The PDK used here is ASAP7 with modified .lib files: the timing, capacitance and power values were changed, while the .lef, .gds and wire RC files are unchanged. All results below are for the modified .lib, and differ from what the original PDK gives.

### src/rtl/pc_source_reg.sv
// Next-PC selector and program-counter register: picks one of N_SRC sources or the
// exception vector, qualifies the update with write enables, and holds redirects across stalls.
module pc_source_reg #(
  parameter int          DATA_W     = 32,
  parameter int          N_SRC      = 6,
  parameter int          SEL_W      = $clog2(N_SRC),
  parameter logic [31:0] RESET_PC   = 32'h0000_0000,
  parameter logic [31:0] EXC_VECTOR = 32'h0000_00FC
) (
  input  logic                    clk,
  input  logic                    reset_n,
  input  logic [N_SRC*DATA_W-1:0] src_flat,
  input  logic [SEL_W-1:0]        src_sel,
  input  logic                    pc_write,
  input  logic                    pc_write_cond,
  input  logic                    cond_zero,
  input  logic                    cond_invert,
  input  logic                    exc_req,
  input  logic                    stall,
  input  logic                    err_clr,
  output logic [DATA_W-1:0]       pc,
  output logic [DATA_W-1:0]       pc_prev,
  output logic                    pc_updated,
  output logic                    pending,
  output logic                    sel_err
);

  localparam logic [0:0] IDLE    = 1'b0;
  localparam logic [0:0] PENDING = 1'b1;
  localparam int unsigned NSRC_U = N_SRC;
  localparam logic [DATA_W-1:0] RESET_PC_W = DATA_W'(RESET_PC);
  localparam logic [DATA_W-1:0] EXC_VEC_W  = DATA_W'(EXC_VECTOR);

  logic [0:0]        state;
  logic [DATA_W-1:0] buffer;
  logic [DATA_W-1:0] src_pick;
  logic [DATA_W-1:0] target;
  logic              take;
  logic              sel_bad;
  logic              illegal;
  logic              legal_req;

  // Explicit compare-mux keeps out-of-range selects from indexing past src_flat.
  always_comb begin
    src_pick = '0;
    for (int i = 0; i < N_SRC; i++) begin
      if (src_sel == SEL_W'(i)) src_pick = src_flat[i*DATA_W +: DATA_W];
    end
  end

  assign take      = pc_write | (pc_write_cond & (cond_zero ^ cond_invert));
  assign sel_bad   = (32'(src_sel) >= NSRC_U);
  assign illegal   = take & ~exc_req & sel_bad;
  assign legal_req = exc_req | (take & ~sel_bad);
  assign target    = exc_req ? EXC_VEC_W : src_pick;

  always_ff @(posedge clk) begin
    if (!reset_n) begin
      state      <= IDLE;
      buffer     <= '0;
      pc         <= RESET_PC_W;
      pc_prev    <= '0;
      pc_updated <= 1'b0;
      pending    <= 1'b0;
      sel_err    <= 1'b0;
    end else begin
      pc_updated <= 1'b0;
      // Set has priority over clear so a fresh error is never lost.
      if (illegal)      sel_err <= 1'b1;
      else if (err_clr) sel_err <= 1'b0;

      case (state)
        IDLE: begin
          if (legal_req) begin
            if (!stall) begin
              pc         <= target;
              pc_prev    <= pc;
              pc_updated <= 1'b1;
            end else begin
              buffer  <= target;
              pending <= 1'b1;
              state   <= PENDING;
            end
          end
        end
        PENDING: begin
          if (stall) begin
            // Only an exception may replace the buffered redirect.
            if (exc_req) buffer <= EXC_VEC_W;
          end else begin
            pc         <= exc_req ? EXC_VEC_W : buffer;
            pc_prev    <= pc;
            pc_updated <= 1'b1;
            pending    <= 1'b0;
            state      <= IDLE;
          end
        end
        default: begin
          state   <= IDLE;
          pending <= 1'b0;
        end
      endcase
    end
  end

endmodule

### config.mk
export PLATFORM = asap7
export DESIGN_NAME = pc_source_reg
export DESIGN_NICKNAME = d
export VERILOG_FILES = /design/src/rtl/pc_source_reg.sv
export SDC_FILE = /design/constraint.sdc
export NUM_CORES = 1
export LEC_CHECK = 0
export BC_NLDM_LIB_FILES = /design/modified/asap7sc7p5t_AO_RVT_FF_nldm_211120.lib /design/modified/asap7sc7p5t_INVBUF_RVT_FF_nldm_220122.lib /design/modified/asap7sc7p5t_OA_RVT_FF_nldm_211120.lib /design/modified/asap7sc7p5t_SIMPLE_RVT_FF_nldm_211120.lib /design/modified/asap7sc7p5t_SEQ_RVT_FF_nldm_220123.lib
export BUFFER_PORTS_ARGS = -buffer_cell BUFx2_ASAP7_75t_R
export CAP_MARGIN = 20
export CORE_MARGIN = 0.5
export CORE_UTILIZATION = 43
export CORNER = BC
export CTS_CLUSTER_DIAMETER = 50
export DETAILED_ROUTE_END_ITERATION = 16
export PLACE_DENSITY = 0.69
export RECOVER_POWER = 100
export SLEW_MARGIN = 10
export SYNTH_ARGS = -nofsm -noshare
export SYNTH_HDL_FRONTEND = slang
export SYNTH_SLANG_ARGS = --single-unit
### constraint.sdc
# times in ps, capacitances in fF
create_clock -name clk -period 345 [get_ports clk]
set_input_delay 34.5 -clock clk [delete_from_list [all_inputs] [get_ports clk]]
set_output_delay 34.5 -clock clk [all_outputs]
set_load 5 [all_outputs]
### asap7_excerpts/config.mk
# Some lines of asap7/config.mk
# A value set with ?= is a default, which the design's own settings replace.
export DONT_USE_CELLS          = *x1p*_ASAP7* *xp*_ASAP7*
export DONT_USE_CELLS          += SDF* ICG*
export IO_PLACER_H             ?= M4
export IO_PLACER_V             ?= M5
export MIN_ROUTING_LAYER       ?= M2
export MIN_CLK_ROUTING_LAYER   ?= M4
export MAX_ROUTING_LAYER       ?= M7
### asap7_excerpts/tech.lef
# Some lines of asap7/lef/asap7_tech_1x_201209.lef
LAYER M1
  TYPE ROUTING ;
  DIRECTION VERTICAL ;
  PITCH 0.036 ;
  WIDTH 0.018 ;
END M1
LAYER M2
  TYPE ROUTING ;
  DIRECTION HORIZONTAL ;
  WIDTH 0.018 ;
  PITCH 0.045 0.036 ;
END M2
LAYER M3
  TYPE ROUTING ;
  DIRECTION VERTICAL ;
  PITCH 0.036 ;
  WIDTH 0.018 ;
END M3
LAYER M4
  TYPE ROUTING ;
  DIRECTION HORIZONTAL ;
  PITCH 0.048 ;
  WIDTH 0.024 ;
END M4
LAYER M5
  TYPE ROUTING ;
  DIRECTION VERTICAL ;
  PITCH 0.048 ;
  WIDTH 0.024 ;
END M5
LAYER M6
  TYPE ROUTING ;
  DIRECTION HORIZONTAL ;
  PITCH 0.064 ;
  WIDTH 0.032 ;
END M6
LAYER M7
  TYPE ROUTING ;
  DIRECTION VERTICAL ;
  PITCH 0.064 ;
  WIDTH 0.032 ;
  TYPE ROUTING ;
  DIRECTION VERTICAL ;
END M7
# Some lines of asap7/lef/asap7sc7p5t_28_R_1x_220121a.lef
SITE asap7sc7p5t
  CLASS CORE ;
  SIZE 0.054 BY 0.270 ;
END asap7sc7p5t
### asap7_excerpts/setRC.tcl
# Some lines of asap7/setRC.tcl
# Resistance in kohm and capacitance in fF, per um of wire. Final timing uses extracted values instead.
set_layer_rc -layer M2 -resistance 4.62311E-02 -capacitance 1.84542E-01
set_layer_rc -layer M3 -resistance 3.63251E-02 -capacitance 1.53955E-01
set_layer_rc -layer M4 -resistance 2.03083E-02 -capacitance 1.89434E-01
set_layer_rc -layer M5 -resistance 1.93005E-02 -capacitance 1.71593E-01
set_layer_rc -layer M6 -resistance 1.18619E-02 -capacitance 1.76146E-01
set_layer_rc -layer M7 -resistance 1.25311E-02 -capacitance 1.47030E-01
set_wire_rc -signal -resistance 3.23151E-02 -capacitance 1.73323E-01
set_wire_rc -clock -resistance 5.13971E-02 -capacitance 1.44549E-01
### asap7_excerpts/modified/cells.lib
/* modified .lib: these are not the original PDK's values */
/* An excerpt, not the whole library; the values are the modified ones that the flow read. It holds,
   for a selection of cell families, the type with the most instances after synthesis of the first
   run. Some cells of the worst setup path after layout of the first run are included. Delay tables
   are given for some arcs of that path, cut to the rows and columns near its slews and loads. Where
   several tables fit an arc's edges, the slowest sets its delay; tables that set no delay on this
   path are left out. Further tables are examples, with their first few index points only. All files
   have the units and conditions of the first. Everything else is left out. */
/* /design/modified/asap7sc7p5t_AO_RVT_FF_nldm_211120.lib (modified) */
library (asap7sc7p5t_AO_RVT_FF_nldm_211120) {
  delay_model : table_lookup;
  capacitive_load_unit (1,ff);
  leakage_power_unit : "1pW";
  time_unit : "1ps";
  voltage_unit : "1V";
  nom_voltage : 0.77;
  lu_table_template (delay_template_7x7_x1) {
    variable_1 : input_net_transition;
    variable_2 : total_output_net_capacitance;
  }
  power_lut_template (power_template_7x7_x1) {
    variable_1 : input_transition_time;
    variable_2 : total_output_net_capacitance;
  }
  cell (AO21x1_ASAP7_75t_R) {
    area : 0.08748;
    leakage_power () {
      value : 62.3315;
    }
    pin (Y) {
      direction : output;
      function : "(A1 * A2) + (B)";
      max_capacitance : 46.08;
      timing () {
        related_pin : "A1";
        timing_sense : positive_unate;
        timing_type : combinational;
        cell_fall (delay_template_7x7_x1) {
          index_1 ("20, 40, 80");
          index_2 ("1.44, 2.88");
          values ( \
            "28.7406, 33.9777", \
            "34.6165, 40.0039", \
            "43.1402, 48.4421" \
          );
        }
      }
      internal_power () {
        related_pin : "B";
        when : "(!A1 * !A2)";
        rise_power (power_template_7x7_x1) {
          index_1 ("5, 10, 20");
          index_2 ("0.72, 1.44, 2.88");
          values ( \
            "0.181862, 0.190418, 0.197837", \
            "0.17313, 0.18017, 0.187849", \
            "0.168017, 0.174398, 0.182509" \
          );
        }
      }
    }
    pin (A1) {
      direction : input;
      capacitance : 0.644808;
    }
    pin (A2) {
      direction : input;
      capacitance : 0.65954;
    }
    pin (B) {
      direction : input;
      capacitance : 0.659842;
    }
  }
  cell (AO32x1_ASAP7_75t_R) {
    area : 0.11664;
    pin (Y) {
      direction : output;
      function : "(A1 * A2 * A3) + (B1 * B2)";
      max_capacitance : 46.08;
      timing () {
        related_pin : "B2";
        timing_sense : positive_unate;
        timing_type : combinational;
        when : "(A1 * A2 * !A3 * B1)";
        cell_rise (delay_template_7x7_x1) {
          index_1 ("5, 10");
          index_2 ("0.72, 1.44, 2.88");
          values ( \
            "22.9878, 26.8193, 33.2301", \
            "24.2667, 28.0942, 34.5001" \
          );
        }
      }
    }
    pin (A1) {
      direction : input;
      capacitance : 0.57817;
    }
    pin (A2) {
      direction : input;
      capacitance : 0.488526;
    }
    pin (A3) {
      direction : input;
      capacitance : 0.538146;
    }
    pin (B1) {
      direction : input;
      capacitance : 0.505345;
    }
    pin (B2) {
      direction : input;
      capacitance : 0.460813;
    }
  }
}
/* /design/modified/asap7sc7p5t_INVBUF_RVT_FF_nldm_220122.lib (modified) */
library (asap7sc7p5t_INVBUF_RVT_FF_nldm_211120) {
  lu_table_template (delay_template_7x7_x1) {
    variable_1 : input_net_transition;
    variable_2 : total_output_net_capacitance;
  }
  cell (BUFx2_ASAP7_75t_R) {
    area : 0.0729;
    leakage_power () {
      value : 73.9318;
    }
    pin (Y) {
      direction : output;
      function : "A";
      max_capacitance : 92.16;
      timing () {
        related_pin : "A";
        timing_sense : positive_unate;
        timing_type : combinational;
        cell_rise (delay_template_7x7_x1) {
          index_1 ("80, 160, 320");
          index_2 ("11.52, 23.04, 46.08");
          values ( \
            "46.4901, 64.309, 99.5804", \
            "54.0267, 71.7276, 106.741", \
            "63.0875, 81.0001, 116.159" \
          );
        }
        cell_fall (delay_template_7x7_x1) {
          index_1 ("20, 40");
          index_2 ("11.52, 23.04");
          values ( \
            "36.0366, 51.6574", \
            "41.9569, 57.5976" \
          );
        }
      }
    }
    pin (A) {
      direction : input;
      capacitance : 0.55396;
    }
  }
  cell (INVx1_ASAP7_75t_R) {
    area : 0.04374;
    leakage_power () {
      value : 36.8563;
    }
    pin (Y) {
      direction : output;
      function : "!A";
      max_capacitance : 46.08;
      timing () {
        related_pin : "A";
        timing_sense : negative_unate;
        timing_type : combinational;
        cell_rise (delay_template_7x7_x1) {
          index_1 ("5, 10");
          index_2 ("0.72, 1.44");
          values ( \
            "7.46469, 10.303", \
            "9.58895, 12.72" \
          );
        }
      }
    }
    pin (A) {
      direction : input;
      capacitance : 0.847808;
    }
  }
}
/* /design/modified/asap7sc7p5t_OA_RVT_FF_nldm_211120.lib (modified) */
library (asap7sc7p5t_OA_RVT_FF_nldm_211120) {
  lu_table_template (delay_template_7x7_x1) {
    variable_1 : input_net_transition;
    variable_2 : total_output_net_capacitance;
  }
  power_lut_template (power_template_7x7_x1) {
    variable_1 : input_transition_time;
    variable_2 : total_output_net_capacitance;
  }
  cell (OA211x2_ASAP7_75t_R) {
    area : 0.11664;
    leakage_power () {
      value : 121.956;
    }
    pin (Y) {
      direction : output;
      function : "(A1 * B * C) + (A2 * B * C)";
      max_capacitance : 92.16;
      timing () {
        related_pin : "C";
        timing_sense : positive_unate;
        timing_type : combinational;
        when : "(A1 * !A2 * B)";
        cell_rise (delay_template_7x7_x1) {
          index_1 ("20, 40, 80");
          index_2 ("1.44, 2.88");
          values ( \
            "16.9659, 19.144", \
            "18.5685, 20.7919", \
            "20.7644, 23.0301" \
          );
        }
      }
      internal_power () {
        related_pin : "C";
        when : "(!A1 * A2 * B)";
        rise_power (power_template_7x7_x1) {
          index_1 ("5, 10");
          index_2 ("1.44, 2.88, 5.76");
          values ( \
            "0.406343, 0.416966, 0.433316", \
            "0.402575, 0.412838, 0.429329" \
          );
        }
      }
    }
    pin (A1) {
      direction : input;
      capacitance : 0.546578;
    }
    pin (A2) {
      direction : input;
      capacitance : 0.576123;
    }
    pin (B) {
      direction : input;
      capacitance : 0.441387;
    }
    pin (C) {
      direction : input;
      capacitance : 0.451734;
    }
  }
}
/* /design/modified/asap7sc7p5t_SIMPLE_RVT_FF_nldm_211120.lib (modified) */
library (asap7sc7p5t_SIMPLE_RVT_FF_nldm_250407) {
  lu_table_template (delay_template_7x7) {
    variable_1 : input_net_transition;
    variable_2 : total_output_net_capacitance;
  }
  cell (AND2x2_ASAP7_75t_R) {
    area : 0.08748;
    cell_leakage_power : 66.7143;
    leakage_power () {
      value : 66.7143;
    }
    pin (Y) {
      direction : output;
      function : "(A * B)";
      max_capacitance : 92.16;
      timing () {
        related_pin : "A";
        timing_sense : positive_unate;
        timing_type : combinational;
        cell_rise (delay_template_7x7) {
          index_1 ("5, 10, 20");
          index_2 ("1.44, 2.88, 5.76");
          values ( \
            "19.9373, 23.3512, 29.2401", \
            "21.2681, 24.6787, 30.5599", \
            "23.6431, 27.0718, 32.9703" \
          );
        }
      }
    }
    pin (A) {
      direction : input;
      capacitance : 0.689943;
    }
    pin (B) {
      direction : input;
      capacitance : 0.703953;
    }
  }
  cell (NAND2x1_ASAP7_75t_R) {
    area : 0.08748;
    cell_leakage_power : 100.041;
    leakage_power () {
      value : 100.041;
    }
    pin (Y) {
      direction : output;
      function : "(!A) + (!B)";
      max_capacitance : 46.08;
    }
    pin (A) {
      direction : input;
      capacitance : 0.949502;
    }
    pin (B) {
      direction : input;
      capacitance : 0.950884;
    }
  }
  cell (NAND3x1_ASAP7_75t_R) {
    area : 0.16038;
    pin (Y) {
      direction : output;
      function : "(!A) + (!B) + (!C)";
      max_capacitance : 46.08;
      timing () {
        related_pin : "C";
        timing_sense : negative_unate;
        timing_type : combinational;
        cell_rise (delay_template_7x7) {
          index_1 ("10, 20, 40");
          index_2 ("5.76, 11.52, 23.04, 46.08");
          values ( \
            "20.0196, 31.673, 54.8251, 101.034", \
            "22.6383, 34.3062, 57.4817, 103.71", \
            "27.9745, 39.6523, 62.8463, 109.087" \
          );
        }
      }
    }
    pin (A) {
      direction : input;
      capacitance : 1.2502;
    }
    pin (B) {
      direction : input;
      capacitance : 1.21612;
    }
    pin (C) {
      direction : input;
      capacitance : 1.1734;
    }
  }
  cell (NOR2x1_ASAP7_75t_R) {
    area : 0.08748;
    cell_leakage_power : 60.0935;
    leakage_power () {
      value : 60.0935;
    }
    pin (Y) {
      direction : output;
      function : "(!A * !B)";
      max_capacitance : 46.08;
      timing () {
        related_pin : "A";
        timing_sense : negative_unate;
        timing_type : combinational;
        cell_rise (delay_template_7x7) {
          index_1 ("5, 10, 20");
          index_2 ("0.72, 1.44");
          values ( \
            "7.61952, 9.74092", \
            "8.98815, 11.1773", \
            "10.7514, 13.3614" \
          );
        }
      }
    }
    pin (A) {
      direction : input;
      capacitance : 0.99139;
    }
    pin (B) {
      direction : input;
      capacitance : 1.00481;
    }
  }
  cell (OR3x1_ASAP7_75t_R) {
    area : 0.08748;
    cell_leakage_power : 93.1926;
    leakage_power () {
      value : 93.1926;
    }
    pin (Y) {
      direction : output;
      function : "(A) + (B) + (C)";
      max_capacitance : 46.08;
      timing () {
        related_pin : "A";
        timing_sense : positive_unate;
        timing_type : combinational;
        cell_rise (delay_template_7x7) {
          index_1 ("5, 10, 20");
          index_2 ("0.72, 1.44");
          values ( \
            "8.18813, 9.8942", \
            "9.3416, 11.0498", \
            "10.9172, 12.65" \
          );
        }
      }
    }
    pin (A) {
      direction : input;
      capacitance : 0.797508;
    }
    pin (B) {
      direction : input;
      capacitance : 0.748088;
    }
    pin (C) {
      direction : input;
      capacitance : 0.788447;
    }
  }
  cell (XNOR2x2_ASAP7_75t_R) {
    area : 0.16038;
    cell_leakage_power : 120.405;
    leakage_power () {
      value : 120.405;
    }
    pin (Y) {
      direction : output;
      function : "(A * B) + (!A * !B)";
      max_capacitance : 92.16;
      timing () {
        related_pin : "A";
        timing_sense : non_unate;
        timing_type : combinational;
        cell_rise (delay_template_7x7) {
          index_1 ("5, 10");
          index_2 ("1.44, 2.88");
          values ( \
            "29.4441, 32.6638", \
            "31.0848, 34.3122" \
          );
        }
      }
    }
    pin (A) {
      direction : input;
      capacitance : 1.14717;
    }
    pin (B) {
      direction : input;
      capacitance : 1.0752;
    }
  }
}
/* /design/modified/asap7sc7p5t_SEQ_RVT_FF_nldm_220123.lib (modified) */
library (asap7sc7p5t_SEQ_RVT_FF_nldm_220123) {
  lu_table_template (delay_template_7x7) {
    variable_1 : input_net_transition;
    variable_2 : total_output_net_capacitance;
  }
  power_lut_template (passive_power_template_7x1) {
    variable_1 : input_transition_time;
  }
  cell (DFFHQNx1_ASAP7_75t_R) {
    area : 0.2916;
    leakage_power () {
      value : 173.303;
    }
    pin (QN) {
      direction : output;
      function : "IQN";
      max_capacitance : 46.08;
      timing () {
        related_pin : "CLK";
        timing_sense : non_unate;
        timing_type : rising_edge;
        cell_fall (delay_template_7x7) {
          index_1 ("10, 20, 40");
          index_2 ("0.72, 1.44, 2.88");
          values ( \
            "32.7336, 36.1976, 41.8021", \
            "35.3672, 38.8321, 44.4308", \
            "39.1814, 42.6357, 48.2331" \
          );
        }
      }
    }
    pin (CLK) {
      direction : input;
      capacitance : 0.448929;
      internal_power () {
        when : "(!D * !QN)";
        fall_power (passive_power_template_7x1) {
          index_1 ("5, 10");
          values ( \
            "0.897824, 0.890577" \
          );
        }
      }
    }
    pin (D) {
      direction : input;
      capacitance : 0.534361;
    }
    ff (IQN,IQNN) {
      clocked_on : "CLK";
      next_state : "!D";
    }
  }
}
# results with the modified .lib
== The excerpt's cells in the synthesized netlist of the first run ==
{| class="wikitable"
|+ Cells by type
! cell type !! count !! total area (µm²)
|-
| INVx1 || 106 || 4.636
|-
| DFFHQNx1 || 100 || 29.160
|-
| AO21x1 || 99 || 8.661
|-
| AO32x1 || 90 || 10.498
|-
| OA211x2 || 72 || 8.398
|-
| AND2x2 || 70 || 6.124
|-
| BUFx2 || 60 || 4.374
|-
| OR3x1 || 20 || 1.750
|-
| NAND2x1 || 6 || 0.525
|-
| NOR2x1 || 4 || 0.350
|-
| NAND3x1 || 2 || 0.321
|-
| XNOR2x2 || 1 || 0.160
|-
| other types (13) || 133 || 13.938
|-
| all cells || 763 || 88.894
|}

== Slew, load and delay along the final worst setup path of the first run ==
Extracted parasitics: loads include the wires, and delays are computed at the effective capacitance, not at the whole load.

* Path kind: register to register
* Launch clock arrival: 55.6 ps

{| class="wikitable"
|+ Arcs
! cell type !! pins !! edges !! input wire delay (ps) !! input slew (ps) !! load capacitance (fF) !! cell delay (ps) !! output arrival (ps)
|-
| DFFHQNx1 || CLK to QN || rise to fall || 0.0 || 22.5 || 2.55 || 43.5 || 99.1
|-
| BUFx2 || A to Y || fall to fall || 0.3 || 22.9 || 16.43 || 42.3 || 141.6
|-
| AO21x1 || A1 to Y || fall to fall || 2.4 || 54.8 || 2.07 || 40.0 || 184.1
|-
| NAND3x1 || C to Y || fall to rise || 0.1 || 20.4 || 16.32 || 42.5 || 226.7
|-
| BUFx2 || A to Y || rise to rise || 3.4 || 86.4 || 11.81 || 45.9 || 276.0
|-
| OA211x2 || C to Y || rise to rise || 3.1 || 49.1 || 0.84 || 18.1 || 297.2
|-
| AO32x1 || B2 to Y || rise to rise || 0.1 || 8.7 || 0.59 || 23.2 || 320.5
|}

* Arrival time: 320.6 ps
* Data required time: 392.5 ps
* Setup slack: 71.9 ps

# results with the modified .lib
==> results.ini, run 1 <==
[outcome]
status = finished clean

[clock_tree]
insertion_delay_ps = 56
cts.hold.buffers_added = 0
cts_tree = done
cts_resized = 0
cts_buffer_depth = 2
cts_sinks = 100
root_buffer = BUFx4
cts_buffers = 9
cts_setup_buffers = 0
clkTransAtPathRegs_ps = 23
htree_levels = 3

[synth]
syn-num-nets = 967
yosys_warnings = 1
synthesis.area_um2 = 88.9
ys_seq_area_share_pct = 32.8
syn-instance-count = 763
synth_cell_types = 25
ys_ff_latch = 100
synth_area_per_cell_um2 = 0.117

[worst_setup_path]
crit_start = state
path_max_fanout = 21
worstSetupPathType = flip-flop to flip-flop
cp-end-kind = flip-flop
cp.arrival_ps = 321
r2r_start = state
startpoint_type = flip-flop
worstRegToRegCells = 6
required_ps = 392

[sta]
finalMaxSlewViolations = 0
post-route-period-util_pct = 79.2
slew-limit-headroom_pct = 52.9
setup_viol_count_final = 0
holdWs_ps = 19.5
setup-tns-final_ps = 0
tightest_slew_ps = 151
rsz0062_at_grt = false
period_needed_ps = 273
timing.fmax_mhz = 3660
hold_viol_final = 0
skew_ps = 3.81

[worst_hold_path]
min_path_type = input pin to flip-flop
hp-start = err_clr
hold_depth = 4

[detailed_routing]
wl_um = 2410
drc = 0
drtAntennaViolNets = 0
avgRoutedWirePerCell_um = 2.19
avgViaCountPerCell = 7.46
num_vias = 8195
drtIter0Drc = 362
first_pass_iters = 4

[floorplan]
initial_core_util_pct = 43.4
rows = 53
die_y_um = 15.4
coreArea_um2 = 205
die_width_um = 15.4
ios = 271
die_area_um2 = 236

[finish]
num-fill-cells = 1219
fin_cells = 1098
multi_input_area_um2 = 48.5
fin_nets = 1191
drive_gt1_share_pct = 52.5
antenna-diode-count = 0
ff_latch_area_um2 = 29.2
area_delta_synth_final_pct = 23.0

[grt]
grt_use_total_pct = 12.1
grt_overflow = 0
grt_pass1_wl_um = 3620
grt_max_degree = 57
first_global_vias = 7371

[place]
dp_hpwl_um = 1850
numPortBuffers = 270
gp_congestion = 0.572
dp_cells = 1082

[pwr]
total_power_mw = 1.56
irDropWorstVdd_uv = 4420
power_density_nw_per_um2 = 14300
leakage_nw = 67.0

[job]
cap_violations = 0

[registers in the layout, indices dropped and copies added, names as in the netlist]
signal,cells
pc,32
buffer,32
state,1
pending,1
pc_updated,1
pc_prev,32
sel_err,1
[logic make-up after synthesis]
logic type	synth area share, %
simple gates	14.4
compound gates	40.0
xor+xnor	0.180
flops	32.8
buf+inv	12.6
[cells in the mapped netlist]
cell	instances	area (um^2)
XNOR2x2	1	0.160
BUFx12f	1	0.262
AND2x4	3	0.437
INVx2	1	0.0583
OAI21x1	1	0.117
OR4x1	8	0.816
OR3x1	20	1.75
INVx3	2	0.146
NOR2x2	1	0.146
NOR2x1	4	0.350
AND2x2	70	6.12
BUFx6f	4	0.583
NAND2x1	6	0.525
AO32x1	90	10.5
INVx1	106	4.64
BUFx4f	4	0.467
DFFHQNx1	100	29.2
NAND3x1	2	0.321
AO221x1	9	1.31
BUFx3	8	0.700
AO21x1	99	8.66
BUFx2	60	4.37
OA211x2	72	8.40
AND3x1	27	2.36
OA21x2	64	6.53
[power breakdown]
| part | switching [mW] | total, mW | internal (mW) | leakage, nW |
|---|---|---|---|---|
| logic | 0.208 | 0.528 | 0.321 | 46.6 |
| registers | 0.0127 | 0.610 | 0.597 | 18.7 |
| clock network | 0.135 | 0.422 | 0.287 | 1.70 |
[worst max-delay path, stage by stage, from the launching register on]
cell	delay, ps
DFFHQNx1	43
BUFx2	42
AO21x1	40
NAND3x1	42
BUFx2	46
OA211x2	18
AO32x1	23
[through the flow]
step,instance area (um^2),util [%],worst slack (ps)
finish,109,53.4,71.9
global route,109,53.4,62.9
CTS,109,53.5,94.4
detailed placement,107,52.4,60.1
global placement,107,52.4,59.8
floorplan,88.9,-,138
[routing by layer]
layer / up-vias / routed length [um] / GRT usage, %
M1: 3224 / - / -
M2: 4167 / 943 / 29.1
M3: 669 / 1090 / 22.5
M4: 135 / 310 / 5.08
M5: 0 / 68 / 2.62
M6: 0 / 0 / 0
M7: - / 0 / 0
[worst paths after layout]
kind / end / slack, ps
worst max-delay path: pc[27] / 72
worst min-delay path: sel_err / 20
worst max register to register: pc[27] / 72
worst min register to register: pc_prev[16] / 46
[cell type report]
cell class	instances	area share [%]
Multi-Input combinational cell	477	44.4
Tap cell	106	2.83
Clock buffer	13	1.92
Inverter	109	4.43
Timing Repair Buffer	290	19.6
Sequential cell	100	26.7
Clock inverter	3	0.160
[cells in the final DEF, fill, tap and decap left out, drive strengths merged]
cell type,instances
AO21,99
BUF,303
OA211,72
OAI21,1
NAND3,2
OA21,64
XNOR2,1
AND2,73
NOR2,5
OR3,20
AO221,9
OR4,8
AND3,27
DFFHQN,100
NAND2,6
AO32,90
INV,112
No activity file was read; power rests on OpenSTA's default activity.
==> inputs of run 2 (changes only) <==
ABC_AREA = 1   (was default)
PLACE_DENSITY = 0.68   (was 0.69)
clock period = 220 ps   (was 345 ps; I/O delays follow)
# results with the modified .lib
==> run 2 against run 1 <==
  * Clock power increased by 41%
  * Clock-buffer cell count decreased by 1
  * Cell area increased by 31%
  * Combinational power increased by 74%
  * Global-route usage decreased by 2.1 points
  * Worst hold slack got worse by 16 ps
  * Critical path type unchanged
  * Highest routed layer unchanged
==> results.ini, run 2 <==
[floorplan]
coreArea_um2 = 275
die_width_um = 17.7
ios = 271
die_area_um2 = 315
initial_core_util_pct = 43.8
rows = 61
die_y_um = 17.7

[clock_tree]
cts_sinks = 100
clkTransAtPathRegs_ps = 25
htree_levels = 3
cts_buffer_depth = 2
cts_tree = done
insertion_delay_ps = 58
cts_buffers = 9
cts_resized = 0
root_buffer = BUFx4
cts_setup_buffers = 0

[detailed_routing]
highest_layer = M5
wl_m2_um = 1190
drtIter0Drc = 78
num_vias = 8868
drtAntennaViolNets = 0
avgRoutedWirePerCell_um = 1.80
first_pass_iters = 4
wl_m3_um = 1090
wl_m4_um = 258
wl_um = 2600
avgViaCountPerCell = 6.13
drc = 0

[sta]
rsz0062_at_grt = false
slew-limit-headroom_pct = 48.6
skew_ps = 4.67
tightest_slew_ps = 165
setup-tns-final_ps = 0
post-route-period-util_pct = 97.9
timing.fmax_mhz = 4640
setup_viol_count_final = 0
hold_viol_final = 0
finalMaxSlewViolations = 0
period_needed_ps = 215

[synth]
synth_top_area_share_pct = 24.2
synth_cell_types = 21
yosys.area.top_type = DFFHQNx1
async_flop_share_pct = 0
syn-instance-count = 1070
synth_commonest_cells = NAND2x1, INVx1, NAND3x1, OA21x2, DFFHQNx1
ys_seq_area_share_pct = 24.2
ys.flop_type = DFFHQNx1
syn-num-nets = 1274
synthesis.area_um2 = 120
synth.most_common_cell = NAND2x1
synth_area_per_cell_um2 = 0.113
ys_ff_latch = 100
yosys-top-cells-area = DFFHQNx1, NAND3x1, NAND2x1
yosys_warnings = 1

[place]
gp_congestion = 0.552
dp_hpwl_um = 2150
numPortBuffers = 270

[worst_setup_path]
crit_path_frequent_cell = NAND2x1
cp-end-kind = flip-flop
critPathTopFamily = buffers and inverters
startpoint_type = flip-flop
slowest_delay_ps = 55
crit_slowest_cell = BUFx2
ff2ff_setup_slack_ps = 5
path_max_fanout = 25
cp.arrival_ps = 265
crit_buf_inv = 3
worstSetupPathType = flip-flop to flip-flop
required_ps = 269
crit_chain = INVx3 > BUFx2 > AOI21x1 > OAI21x1 > NAND2x1 > NAND2x1 > INVx2

[outcome]
status = finished clean

[pwr]
power_density_nw_per_um2 = 17300
leakage_nw = 104
total_power_mw = 2.48
irDropWorstVdd_uv = 9530

[grt]
grt_use_total_pct = 9.99
grt_overflow = 0
grt_pass1_wl_um = 4130
grt_max_degree = 35
first_global_vias = 8546

[finish]
antenna-diode-count = 0
top_regs = buffer: 32 flops, pc: 32 flops, pc_prev: 32 flops
drive_gt1_share_pct = 36.2
fin_nets = 1524
num-fill-cells = 1557
mostFrequentLayoutCells = BUFx2, NAND2x1, INVx1
final_common_cell = BUFx2
area_delta_synth_final_pct = 19.2

[job]
cap_violations = 0

[worst_hold_path]
min_path_type = input pin to flip-flop

[run 2: stage by stage]
stage	std cells	instance area, um^2	setup slack (ps)	util [%]	hold WS [ps]
floorplan	1070	120	18.4	-	27.0
global placement	1427	141	16.2	51.5	41.4
detailed placement	1427	141	14.9	51.5	42.4
CTS	1447	144	16.3	52.3	0.928
global route	1447	144	2.30	52.2	1.06
finish	1447	144	4.53	52.2	3.03
[run 2: kinds of logic after synthesis]
kind of cell / Yosys count / share of synthesized area [%]
simple gates: 456 / 43.7
buf+inv: 326 / 14.8
compound gates: 188 / 17.3
flops: 100 / 24.2
[run 2: metal layers]
layer	vias to the layer above	global-route usage [%]
M1	3761	-
M2	4528	25.7
M3	469	17.4
M4	110	4.00
M5	0	2.16
M6	0	0
M7	-	0
[run 2: worst paths after layout]
kind                  from          end  cells past startpoint
max                  state       pc[13]                      7
min          src_flat[162]        pc[2]                      7
min reg2reg    pc_prev[13]  pc_prev[13]                      2
max reg2reg          state       pc[13]                      7
[run 2: worst reg2reg max path, stage delays in order, from the launching register on]
cell      delay [ps]
DFFHQNx1          47
INVx3             13
BUFx2             55
AOI21x1           52
OAI21x1           17
NAND2x1            9
NAND2x1            7
INVx2              7
[run 2: report_power, final]
part | total, mW | switching (mW) | internal, mW
Combinational | 0.921 | 0.439 | 0.482
Sequential | 0.965 | 0.0355 | 0.930
Clock | 0.594 | 0.220 | 0.373
[run 2: cell type report]
class,instances,area (um^2),share of cell area (%)
Multi-Input combinational cell,644,73.5,51.2
Inverter,258,11.8,8.25
Clock buffer,12,1.76,1.23
Clock inverter,4,0.248,0.173
Tap cell,122,3.56,2.48
Timing Repair Buffer,307,23.5,16.4
Sequential cell,100,29.2,20.3
[run 2: repair_timing]
item	CTS	global route
hold buffers	4	0
hold endpoints to repair	6	0
endpoints found under the setup margin	0	0
